**src/rtl/sram_pkg.sv**
```systemverilog
// Shared types, default geometry and parity helper for the SRAM array controller.
package sram_pkg;

  localparam int unsigned ADDR_W_DEF = 4;
  localparam int unsigned DATA_W_DEF = 8;
  localparam int unsigned PAR_MAX_W  = 64;

  typedef enum logic [2:0] {
    StIdle,
    StWrite,
    StRead,
    StSense,
    StResp
  } sram_state_e;

  // Even parity; zero-extending a narrower word leaves the XOR unchanged.
  function automatic logic even_parity(input logic [PAR_MAX_W-1:0] d);
    return ^d;
  endfunction

endpackage

```
**src/rtl/sram_row_decoder.sv**
```systemverilog
// Combinational row decoder: address to one-hot wordline, all-zero when disabled.
module sram_row_decoder
  import sram_pkg::*;
#(
  parameter int unsigned  ADDR_W = ADDR_W_DEF,
  localparam int unsigned ROWS   = 2 ** ADDR_W
) (
  input  logic              en_i,
  input  logic [ADDR_W-1:0] addr_i,
  output logic [ROWS-1:0]   wl_o
);

  always_comb begin
    wl_o = '0;
    if (en_i) wl_o[addr_i] = 1'b1;
  end

endmodule

```
**src/rtl/sram_ctrl.sv**
```systemverilog
// Single-port SRAM array controller: request/response handshakes, registered array drive.
// Optional even-parity column enabled by defining SRAM_CTRL_PARITY_EN.
module sram_ctrl
  import sram_pkg::*;
#(
  parameter int unsigned  ADDR_W = ADDR_W_DEF,
  parameter int unsigned  DATA_W = DATA_W_DEF,
  localparam int unsigned ROWS   = 2 ** ADDR_W,
`ifdef SRAM_CTRL_PARITY_EN
  localparam int unsigned BL_W   = DATA_W + 1
`else
  localparam int unsigned BL_W   = DATA_W
`endif
) (
  input  logic              clk,
  input  logic              rst_n,
  input  logic              req_valid,
  output logic              req_ready,
  input  logic              req_we,
  input  logic [ADDR_W-1:0] req_addr,
  input  logic [DATA_W-1:0] req_wdata,
  output logic              rsp_valid,
  input  logic              rsp_ready,
`ifdef SRAM_CTRL_PARITY_EN
  output logic              rsp_perr,
`endif
  output logic [DATA_W-1:0] rsp_rdata,
  output logic [ROWS-1:0]   wl,
  output logic [BL_W-1:0]   bl,
  output logic [BL_W-1:0]   blb,
  output logic              read_enable,
  output logic              write_enable,
  input  logic [BL_W-1:0]   bl_sense
);

  sram_state_e       state_q, state_d;
  logic [ADDR_W-1:0] addr_q, addr_d;
  logic [DATA_W-1:0] wdata_q, wdata_d;
  logic              accept;

  logic              dec_en;
  logic [ROWS-1:0]   wl_d, wl_q;
  logic [BL_W-1:0]   bl_d, bl_q, blb_d, blb_q;
  logic              re_d, re_q, we_d, we_q;
  logic              ready_d, ready_q, rsp_valid_d, rsp_valid_q;
  logic [DATA_W-1:0] rdata_q;

  assign accept  = (state_q == StIdle) && req_valid && ready_q;
  assign addr_d  = accept ? req_addr : addr_q;
  assign wdata_d = accept ? req_wdata : wdata_q;

  always_ff @(posedge clk or negedge rst_n) begin
    if (!rst_n) state_q <= StIdle;
    else        state_q <= state_d;
  end

  always_comb begin
    state_d = state_q;
    unique case (state_q)
      StIdle:  if (accept) state_d = req_we ? StWrite : StRead;
      StWrite: state_d = StIdle;
      StRead:  state_d = StSense;
      StSense: state_d = StResp;
      StResp:  if (rsp_ready) state_d = StIdle;
      default: state_d = StIdle;
    endcase
  end

  // Outputs are decoded from the next state so every array-side net leaves a flop.
  always_comb begin
    dec_en      = (state_d == StWrite) || (state_d == StRead) || (state_d == StSense);
    we_d        = (state_d == StWrite);
    re_d        = (state_d == StRead) || (state_d == StSense);
    ready_d     = (state_d == StIdle);
    rsp_valid_d = (state_d == StResp);
    bl_d        = '0;
    blb_d       = '0;
    if (we_d) begin
`ifdef SRAM_CTRL_PARITY_EN
      bl_d = {even_parity(PAR_MAX_W'(wdata_d)), wdata_d};
`else
      bl_d = wdata_d;
`endif
      blb_d = ~bl_d;
    end
  end

  sram_row_decoder #(
    .ADDR_W (ADDR_W)
  ) u_row_decoder (
    .en_i   (dec_en),
    .addr_i (addr_d),
    .wl_o   (wl_d)
  );

`ifdef SRAM_CTRL_PARITY_EN
  logic perr_q;
  assign rsp_perr = perr_q;
`endif

  always_ff @(posedge clk or negedge rst_n) begin
    if (!rst_n) begin
      addr_q      <= '0;
      wdata_q     <= '0;
      wl_q        <= '0;
      bl_q        <= '0;
      blb_q       <= '0;
      re_q        <= 1'b0;
      we_q        <= 1'b0;
      ready_q     <= 1'b0;
      rsp_valid_q <= 1'b0;
      rdata_q     <= '0;
`ifdef SRAM_CTRL_PARITY_EN
      perr_q      <= 1'b0;
`endif
    end else begin
      addr_q      <= addr_d;
      wdata_q     <= wdata_d;
      wl_q        <= wl_d;
      bl_q        <= bl_d;
      blb_q       <= blb_d;
      re_q        <= re_d;
      we_q        <= we_d;
      ready_q     <= ready_d;
      rsp_valid_q <= rsp_valid_d;
      if (state_q == StSense) begin
        rdata_q <= bl_sense[DATA_W-1:0];
`ifdef SRAM_CTRL_PARITY_EN
        perr_q  <= even_parity(PAR_MAX_W'(bl_sense));
`endif
      end
    end
  end

  assign req_ready    = ready_q;
  assign rsp_valid    = rsp_valid_q;
  assign rsp_rdata    = rdata_q;
  assign wl           = wl_q;
  assign bl           = bl_q;
  assign blb          = blb_q;
  assign read_enable  = re_q;
  assign write_enable = we_q;

endmodule

```
**config.mk**
```make
export PLATFORM = ihp-sg13g2
export DESIGN_NAME = sram_ctrl
export DESIGN_NICKNAME = d
export VERILOG_FILES = /design/src/rtl/sram_pkg.sv /design/src/rtl/sram_row_decoder.sv /design/src/rtl/sram_ctrl.sv
export SDC_FILE = /design/constraint.sdc
export NUM_CORES = 1
export LEC_CHECK = 0
export BUFFER_PORTS_ARGS = -buffer_cell sg13g2_buf_1
export CAP_MARGIN = 20
export CORE_MARGIN = 20
export CORE_UTILIZATION = 49
export CTS_BUF_LIST = sg13g2_buf_8
export DETAILED_ROUTE_END_ITERATION = 6
export HOLD_SLACK_MARGIN = 0.02
export PLACE_DENSITY = 0.81
export SKIP_LAST_GASP = 1
export SYNTH_ARGS = -nofsm -noshare
export SYNTH_HDL_FRONTEND = slang
export SYNTH_HIERARCHICAL = 1
export SYNTH_SLANG_ARGS = --single-unit
```
**constraint.sdc**
```tcl
create_clock -name clk -period 1.4 [get_ports clk]
set_clock_uncertainty 0.05 [all_clocks]
set_input_delay 0.14 -clock clk [delete_from_list [all_inputs] [get_ports clk]]
set_output_delay 0.14 -clock clk [all_outputs]
set_load 0.1 [all_outputs]
```
==> flow_metrics.py, run 1 <==
metrics = {
    "cells_and_area": {
        "diodes": 0,
        "area_growth_pct": 25.1,
        "finish.utilization": 0.657,
        "nets": 234,
        "drive_above_1_share": 0.0794,
        "nFillCells": 277,
        "layout.cells.non_filler": 214,
        "fin_area_um2": 3980,
    },
    "clock_tree": {
        "holdBufCountCts": 0,
        "h-tree-depth": 3,
        "cts_resized": 0,
        "cts_tree": "built",
        "clock_sinks": 49,
        "clk-insertion-delay-late_ns": 0.17,
        "clockBufferDepth": 2,
        "cts_setup_buffers": 0,
        "clk_pin_slew_ns": 0.03,
        "cts_buffers": 9,
        "root_buffer": "buf_8",
    },
    "sta": {
        "setup_violations": 0,
        "fin_hold_ws_ns": 0.0472,
        "rsz0062_at_grt": "false",
        "drv_fanout": 0,
        "finalCritPeriodShare": 0.924,
        "slew_headroom": 0.828,
        "layout_min_cycle_time_ns": 1.29,
        "clock.fmax_mhz": 773,
        "hold_viol_final": 0,
        "fin_setup_tns_ns": 0,
        "tightest_slew_ns": 0.432,
        "slew_violations": 0,
    },
    "grt": {
        "grt_overflow": 0,
        "grt_max_degree": 9,
        "first_global_vias": 1234,
        "antenna_found_initial": 0,
        "grtUsageTotal": 0.0554,
        "grt_pass1_wl_mm": 8.67,
    },
    "place": {
        "io_buffers": 68,
        "post-dp-hpwl_mm": 4.75,
        "placed_area_um2": 3730,
        "dp_cells": 198,
        "gp_congestion": 0.520,
    },
    "detailed_routing": {
        "dr_wl_metal3_mm": 2.35,
        "metal4_wirelength_um": 29,
        "routed_wl_mm": 5.77,
        "drc": 0,
        "dr.pass1.iters": 4,
        "wire_per_inst_um": 27.0,
        "via_per_inst": 5.40,
        "antenna_left": 0,
        "wl_metal2_mm": 3.39,
        "vias": 1155,
        "drt-initial-drc-count": 34,
    },
    "yosys": {
        "synthCells": 119,
        "syn_nets": 144,
        "netlist_area_um2": 3180,
        "ys_ff_latch": 49,
        "syn_area_per_cell_um2": 26.7,
        "synth_cell_types": 22,
        "ys_seq_area_frac": 0.755,
        "ys_warn_count": 4,
    },
    "power_and_ir_drop": {
        "p_leak_uw": 0.157,
        "ir_drop_mv": 6.47,
        "power.density_nw_per_um2": 1200,
    },
    "outcome": {
        "outcome": "finished clean",
    },
    "floorplanning": {
        "die_w_um": 121,
        "ios": 69,
        "core.rowCount": 20,
        "dieArea_um2": 14500,
        "tap_cells": 0,
        "die_h_um": 121,
        "core_area_um2": 6060,
        "initial_utilization": 0.525,
    },
    "hold_path": {
        "hold_class": "in2reg",
        "hold-path-cell-count": 2,
        "worstHoldEndpoint": "blb[4]$_DFF_PN0_",
        "min_from": "req_wdata[4]",
    },
    "critical_path": {
        "rr_endpoint": "wl[1]$_DFF_PN0_",
        "r2r_cells": 5,
        "critical_path_class": "reg2reg",
        "worstPathArrival_ns": 1.28,
        "crit_path_start_kind": "flop",
        "critPathCaptureType": "flop",
        "rr_startpoint": "state_q[1]$_DFF_PN0_",
        "r2r_slack_ns": 0.11,
        "path_max_fanout": 8,
        "crit_required_ns": 1.39,
    },
    "run": {
        "maxCapViolations": 0,
    },
}
==> layer usage <==
metal	global-route usage	part of all wire	up-vias
Metal5	0	0.00087	-
Metal1	-	-	619
Metal4	0	0.0050	2
Metal2	0.151	0.59	516
Metal3	0.0796	0.41	18
==> Yosys cell counts <==
cell type,number,share of area
nor3_2,2,0.010
inv_8,1,0.0057
or2_1,1,0.0029
nor3_1,5,0.014
and2_1,9,0.026
nand4_1,1,0.0034
nand3_1,1,0.0029
a21o_1,1,0.0040
nand2_1,3,0.0068
nor4_1,1,0.0034
o21ai_1,1,0.0029
buf_4,2,0.0091
buf_8,1,0.0074
dfrbpq_1,49,0.75
inv_1,1,0.0017
nand2b_1,5,0.014
nor2_2,1,0.0034
nor2_1,17,0.039
and3_1,1,0.0040
nor2b_2,1,0.0040
mux2_1,12,0.068
nand3b_1,3,0.012
==> metrics by stage <==
step | setup WS [ns] | power [uW]
global placement | 0.150 | 3970
global route | 0.00458 | 4950
finish | 0.107 | 4790
CTS | 0.119 | 4830
floorplan | 0.00134 | 3740
detailed placement | 0.111 | 4000
==> worst max path at each step <==
stage	cells past startpoint	slack, ns	end	start
after floorplan	6	0.001	wl[1]$_DFF_PN0_	state_q[1]$_DFF_PN0_
after global placement	6	0.15	wl[1]$_DFF_PN0_	req_valid
after detailed placement	6	0.11	wl[1]$_DFF_PN0_	req_valid
after CTS	5	0.12	wl[1]$_DFF_PN0_	state_q[1]$_DFF_PN0_
after global routing	5	0.005	wl[1]$_DFF_PN0_	state_q[1]$_DFF_PN0_
final	5	0.11	wl[1]$_DFF_PN0_	state_q[1]$_DFF_PN0_
==> area by class of cell <==
| type | instances | area, um2 | area share |
|---|---|---|---|
| clock buffers | 9 | 212 | 0.0534 |
| clock inverters | 7 | 38.1 | 0.00958 |
| inverters | 2 | 23.6 | 0.00593 |
| multi-input cells | 65 | 704 | 0.177 |
| flip-flops and latches | 49 | 2400 | 0.604 |
| repair buffers | 82 | 597 | 0.150 |
==> placed cells by master, fill, tap and decap left out, drive strengths merged <==
| master | netlist | layout |
|---|---|---|
| a21o | 1 | 1 |
| and2 | 9 | 9 |
| and3 | 1 | 1 |
| buf | 3 | 91 |
| dfrbpq | 49 | 49 |
| inv | 2 | 9 |
| mux2 | 12 | 12 |
| nand2 | 3 | 3 |
| nand2b | 5 | 5 |
| nand3 | 1 | 1 |
| nand3b | 3 | 3 |
| nand4 | 1 | 1 |
| nor2 | 18 | 18 |
| nor2b | 1 | 1 |
| nor3 | 7 | 7 |
| nor4 | 1 | 1 |
| o21ai | 1 | 1 |
| or2 | 1 | 1 |
==> registers in the layout (all words and copies together), names as in the netlist <==
name,flops
addr_q,4
req_ready,1
blb,8
rsp_valid,1
write_enable,1
state_q,2
wl,16
rsp_rdata,8
bl,8
==> worst max-delay path: stages, from the launching register on <==
cell and delay [ns]:
dfrbpq_1 0.22, nor2b_2 0.08, and3_1 0.23, mux2_1 0.27, nand3b_1 0.21, nor3_2 0.09
==> logic make-up after synthesis <==
| kind of cell | Yosys count | share of synthesized area |
|---|---|---|
| AND/OR/NAND/NOR | 51 | 0.146 |
| buffers and inverters | 5 | 0.0240 |
| flip-flops | 49 | 0.755 |
| multiplexers | 12 | 0.0685 |
| AO/OA/AOI/OAI | 2 | 0.00685 |
==> report_power, final <==
| part | internal (uW) | switching, uW | total [uW] |
|---|---|---|---|
| combinational | 308 | 1220 | 1530 |
| clock | 488 | 333 | 821 |
| sequential | 2350 | 88.4 | 2440 |
| total | 3150 | 1640 | 4790 |
Power figures use the tool's default switching activity.
==> run 2, diff against run 1 <==
--- a/config.mk
+++ b/config.mk
@@ -7,12 +7,13 @@
 export LEC_CHECK = 0
 export BUFFER_PORTS_ARGS = -buffer_cell sg13g2_buf_1
 export CAP_MARGIN = 20
+export CORE_ASPECT_RATIO = 1.25
 export CORE_MARGIN = 20
-export CORE_UTILIZATION = 49
+export CORE_UTILIZATION = 53
 export CTS_BUF_LIST = sg13g2_buf_8
 export DETAILED_ROUTE_END_ITERATION = 6
 export HOLD_SLACK_MARGIN = 0.02
-export PLACE_DENSITY = 0.81
+export PLACE_DENSITY = 0.87
 export SKIP_LAST_GASP = 1
 export SYNTH_ARGS = -nofsm -noshare
 export SYNTH_HDL_FRONTEND = slang
==> constraint.sdc (replaced) <==
create_clock -name clk -period 1.5 [get_ports clk]
set_clock_uncertainty 0.05 [all_clocks]
set_input_delay 0.15 -clock clk [delete_from_list [all_inputs] [get_ports clk]]
set_output_delay 0.15 -clock clk [all_outputs]
set_load 0.1 [all_outputs]
==> flow_metrics.py, run 2 (synthesis results as in run 1) <==
metrics = {
    "outcome": {
        "outcome": "finished clean",
    },
    "grt": {
        "grt_overflow": 0,
        "grt_pass1_wl_mm": 9.19,
        "use_metal2": 0.179,
        "grtUsageTotal": 0.0637,
        "grtUsagemetal3": 0.0897,
        "antenna_found_initial": 0,
        "first_global_vias": 1225,
        "gr-usage-metal4": 0,
        "busiest_layer": "Metal2",
        "grt_max_degree": 9,
    },
    "clock_tree": {
        "clk_pin_slew_ns": 0.03,
        "cts_setup_buffers": 0,
        "root_buffer": "buf_8",
        "cts_buffers": 9,
        "holdBufCountCts": 0,
        "clk-insertion-delay-late_ns": 0.17,
        "clock_sinks": 49,
        "h-tree-depth": 3,
        "cts_tree": "built",
        "clockBufferDepth": 2,
        "cts_resized": 0,
    },
    "floorplanning": {
        "core_area_um2": 5750,
        "dieArea_um2": 13800,
        "core.rowCount": 22,
        "ios": 69,
        "die_w_um": 109,
        "die_h_um": 127,
        "initial_utilization": 0.553,
        "tap_cells": 0,
    },
    "critical_path": {
        "path_cells": "nor2_2 -> and3_1 -> mux2_1 -> nand3b_1 -> nor2_1",
        "crit_path_start_kind": "flop",
        "r2r_slack_ns": 0.15,
        "critPathCaptureType": "flop",
        "critPathSlowestCell": "mux2_1",
        "path_max_fanout": 8,
        "path_delay_family": "simple AND/OR/NAND/NOR gates",
        "rr_endpoint": "wl[13]$_DFF_PN0_",
        "r2r_cells": 5,
        "crit_start": "rsp_valid$_DFF_PN0_",
        "worstPathArrival_ns": 1.33,
        "path_buf_inv": 0,
        "rr_startpoint": "rsp_valid$_DFF_PN0_",
        "cp_slowest_stage_delay_ns": 0.27,
        "critical_path_class": "reg2reg",
        "crit_required_ns": 1.48,
    },
    "sta": {
        "tightest_slew_ns": 0.438,
        "drv_fanout": 0,
        "fin_setup_tns_ns": 0,
        "slew_headroom": 0.825,
        "rsz0062_at_grt": "false",
        "slew_violations": 0,
        "finalCritPeriodShare": 0.902,
        "layout_min_cycle_time_ns": 1.35,
        "clock.fmax_mhz": 739,
        "hold_viol_final": 0,
        "setup_violations": 0,
    },
    "detailed_routing": {
        "via_per_inst": 5.44,
        "dr.pass1.iters": 4,
        "drc": 0,
        "antenna_left": 0,
        "wire_per_inst_um": 28.3,
        "routed_wl_mm": 6.01,
        "vias": 1154,
        "drt-initial-drc-count": 57,
    },
    "cells_and_area": {
        "nets": 232,
        "drive_above_1_share": 0.0802,
        "largest_register_ffs": 16,
        "nFillCells": 250,
        "layout.cells.non_filler": 212,
        "layout_common_cells": "buf_1 (77), dfrbpq_1 (49), nor2_1 (17)",
        "diodes": 0,
        "area_growth_pct": 24.6,
        "mostFrequentLayoutCell": "buf_1",
    },
    "power_and_ir_drop": {
        "power.density_nw_per_um2": 1130,
        "ir_drop_mv": 5.03,
        "p_leak_uw": 0.139,
    },
    "place": {
        "post-dp-hpwl_mm": 4.97,
        "io_buffers": 68,
        "dp_cells": 196,
        "gp_congestion": 0.555,
    },
    "hold_path": {
        "worstHoldEndpoint": "blb[0]$_DFF_PN0_",
        "min_from": "req_wdata[0]",
        "hold_class": "in2reg",
        "hold-path-cell-count": 2,
    },
    "run": {
        "maxCapViolations": 0,
    },
}
==> run 2: cell types whose count changed in the layout (fill, tap and decap cells not counted) <==
cell	delta
buf_1	-4
buf_2	+2
dfrbpq_1	+2
dfrbpq_2	-2
==> run 2: area by class of cell <==
| class | instances | area [um2] | share of cell area |
|---|---|---|---|
| Clock buffer | 9 | 212 | 0.0535 |
| Clock inverter | 7 | 38.1 | 0.00961 |
| Inverter | 2 | 23.6 | 0.00595 |
| Multi-Input combinational cell | 65 | 704 | 0.178 |
| Sequential cell | 49 | 2400 | 0.605 |
| Timing Repair Buffer | 80 | 586 | 0.148 |
==> run 2: power breakdown <==
group,switching [uW],total [uW],internal (uW)
combinational,1160,1440,289
sequential,80.4,2270,2190
clock,310,765,455
total,1550,4480,2940
==> run 2: worst max path at each step <==
stage                     slack [ns]                to  cells past startpoint
final                           0.15  wl[13]$_DFF_PN0_                      5
after global routing            0.02  wl[10]$_DFF_PN0_                      5
after CTS                       0.15   wl[5]$_DFF_PN0_                      5
after detailed placement        0.16  wl[10]$_DFF_PN0_                      6
after global placement          0.25   wl[1]$_DFF_PN0_                      6
after floorplan                 0.07   wl[1]$_DFF_PN0_                      6
==> run 2: routing by layer <==
layer | routed length, um | share of wire | vias to the layer above
Metal3 | 2340 | 0.39 | 13
Metal2 | 3600 | 0.60 | 523
Metal1 | - | - | 618
Metal4 | 70 | 0.012 | 0
Metal5 | 0 | 0 | -
==> run 2: per-stage QoR <==
step / power [uW] / instance area, um2 / setup slack, ns / util / hold slack (ns)
final: 4480 / 3960 / 0.147 / 0.690 / 0.0573
after global routing: 4630 / 3960 / 0.0247 / 0.690 / 0.0482
after CTS: 4510 / 3960 / 0.146 / 0.690 / 0.0495
after detailed placement: 3740 / 3710 / 0.161 / 0.646 / 0.231
after global placement: 3690 / 3710 / 0.247 / 0.646 / 0.229
after floorplan: 3480 / 3180 / 0.0670 / - / 0.156
==> run 2: worst register-to-register path, stage by stage (launching register included) <==
cell and delay, ns:
dfrbpq_1 0.20, nor2_2 0.10, and3_1 0.24, mux2_1 0.27
nand3b_1 0.23, nor2_1 0.12
==> run 3, diff against run 2 <==
==> constraint.sdc (replaced) <==
create_clock -name clk -period 1.6 [get_ports clk]
set_clock_uncertainty 0.05 [all_clocks]
set_input_delay 0.16 -clock clk [delete_from_list [all_inputs] [get_ports clk]]
set_output_delay 0.16 -clock clk [all_outputs]
set_load 0.1 [all_outputs]
==> flow_metrics.py, run 3 (synthesis results as in run 1) <==
metrics = {
    "detailed_routing": {
        "antenna_left": 0,
        "vias": 1168,
        "via_per_inst": 5.51,
        "drt-initial-drc-count": 64,
        "drc": 0,
        "dr.pass1.iters": 4,
        "wire_per_inst_um": 28.1,
        "routed_wl_mm": 5.95,
    },
    "clock_tree": {
        "cts_setup_buffers": 0,
        "h-tree-depth": 3,
        "clk-insertion-delay-late_ns": 0.17,
        "cts_resized": 0,
        "clock_sinks": 49,
        "root_buffer": "buf_8",
        "clk_pin_slew_ns": 0.03,
        "holdBufCountCts": 0,
        "cts_buffers": 9,
        "clockBufferDepth": 2,
        "cts_tree": "built",
    },
    "grt": {
        "first_global_vias": 1192,
        "grtUsageTotal": 0.0620,
        "antenna_found_initial": 0,
        "grt_pass1_wl_mm": 8.96,
        "grt_max_degree": 9,
        "grt_overflow": 0,
    },
    "sta": {
        "slew_headroom": 0.823,
        "fin_hold_ws_ns": 0.0641,
        "clock.fmax_mhz": 727,
        "finalCritPeriodShare": 0.860,
        "setup_violations": 0,
        "slew_violations": 0,
        "drv_fanout": 0,
        "fin_ws_ns": 0.225,
        "hold_viol_final": 0,
        "fin_setup_tns_ns": 0,
        "rsz0062_at_grt": "false",
        "tightest_slew_ns": 0.444,
        "layout_min_cycle_time_ns": 1.38,
    },
    "floorplanning": {
        "dieArea_um2": 13800,
        "core_area_um2": 5750,
        "die_h_um": 127,
        "die_w_um": 109,
        "tap_cells": 0,
        "initial_utilization": 0.553,
        "core.rowCount": 22,
        "ios": 69,
    },
    "hold_path": {
        "min_from": "req_wdata[0]",
        "hold_class": "in2reg",
    },
    "power_and_ir_drop": {
        "power.density_nw_per_um2": 1060,
        "clkPwrFrac": 0.170,
        "ir_drop_mv": 3.90,
        "combPwrFrac": 0.322,
        "switching_share": 0.346,
        "seq_power_share": 0.507,
        "internal-power_uw": 2750,
        "netSwitchingPower_uw": 1450,
        "p_leak_uw": 0.134,
    },
    "place": {
        "io_buffers": 68,
        "place_ws_ns": 0.281,
        "post-dp-hpwl_mm": 4.69,
        "dp_cells": 196,
        "gp_congestion": 0.561,
    },
    "cells_and_area": {
        "layout_common_cells": "buf_1 (79), dfrbpq_1 (49), nor2_1 (17)",
        "layout.cells.non_filler": 212,
        "mostFrequentLayoutCell": "buf_1",
        "nets": 232,
        "largest_register_ffs": 16,
        "area_growth_pct": 24.5,
        "diodes": 0,
        "drive_above_1_share": 0.0708,
    },
    "critical_path": {
        "r2r_cells": 5,
        "r2r_slack_ns": 0.22,
        "crit_start": "rsp_valid$_DFF_PN0_",
        "crit_end": "wl[0]$_DFF_PN0_",
        "critPathCaptureType": "flop",
        "worstPathArrival_ns": 1.33,
        "crit_required_ns": 1.56,
        "crit_path_start_kind": "flop",
        "rr_endpoint": "wl[0]$_DFF_PN0_",
        "rr_startpoint": "rsp_valid$_DFF_PN0_",
        "critical_path_class": "reg2reg",
        "path_max_fanout": 7,
    },
    "outcome": {
        "outcome": "finished clean",
    },
    "run": {
        "maxCapViolations": 0,
    },
}
==> run 3: stage by stage <==
step            util  area (um2)  total power, uW
2_1_floorplan      -        3180             3270
3_3_place_gp   0.646        3710             3460
3_5_place_dp   0.646        3710             3500
4_1_cts        0.689        3960             4230
5_1_grt        0.689        3960             4340
6_report       0.689        3960             4200
==> run 3: worst max-delay path: stages, from the launching register on <==
cell,delay [ns]
dfrbpq_1,0.21
nor2_2,0.12
and3_1,0.25
mux2_1,0.24
nand2b_1,0.17
nor4_1,0.16
==> run 3: layout make-up <==
class | count | area [um2]
flip-flops and latches | 49 | 2400
fillers | 270 | 1790
multi-input cells | 65 | 704
repair buffers | 80 | 582
clock buffers | 9 | 212
clock inverters | 7 | 38.1
inverters | 2 | 23.6
==> run 3: layer usage <==
metal   wire length (um)  global-route usage
Metal2              3650               0.179
Metal3              2250              0.0835
Metal4                54                   0
Metal5                 0                   0
==> run 3: how the worst min path moves through the flow <==
stage,depth (start not counted),end
after global routing,2,blb[1]$_DFF_PN0_
after detailed placement,2,blb[0]$_DFF_PN0_
after global placement,2,blb[0]$_DFF_PN0_
after floorplan,1,blb[0]$_DFF_PN0_
final,2,blb[0]$_DFF_PN0_
after CTS,2,blb[0]$_DFF_PN0_
==> run 3: power by group through the flow <==
stage                     Sequential (uW)  Combinational [uW]  Clock (uW)
after floorplan                      2900                 362           0
after global placement               2130                1330           0
after detailed placement             2150                1350           0
after CTS                            2140                1360         729
after global routing                 2150                1410         773
final                                2130                1350         716
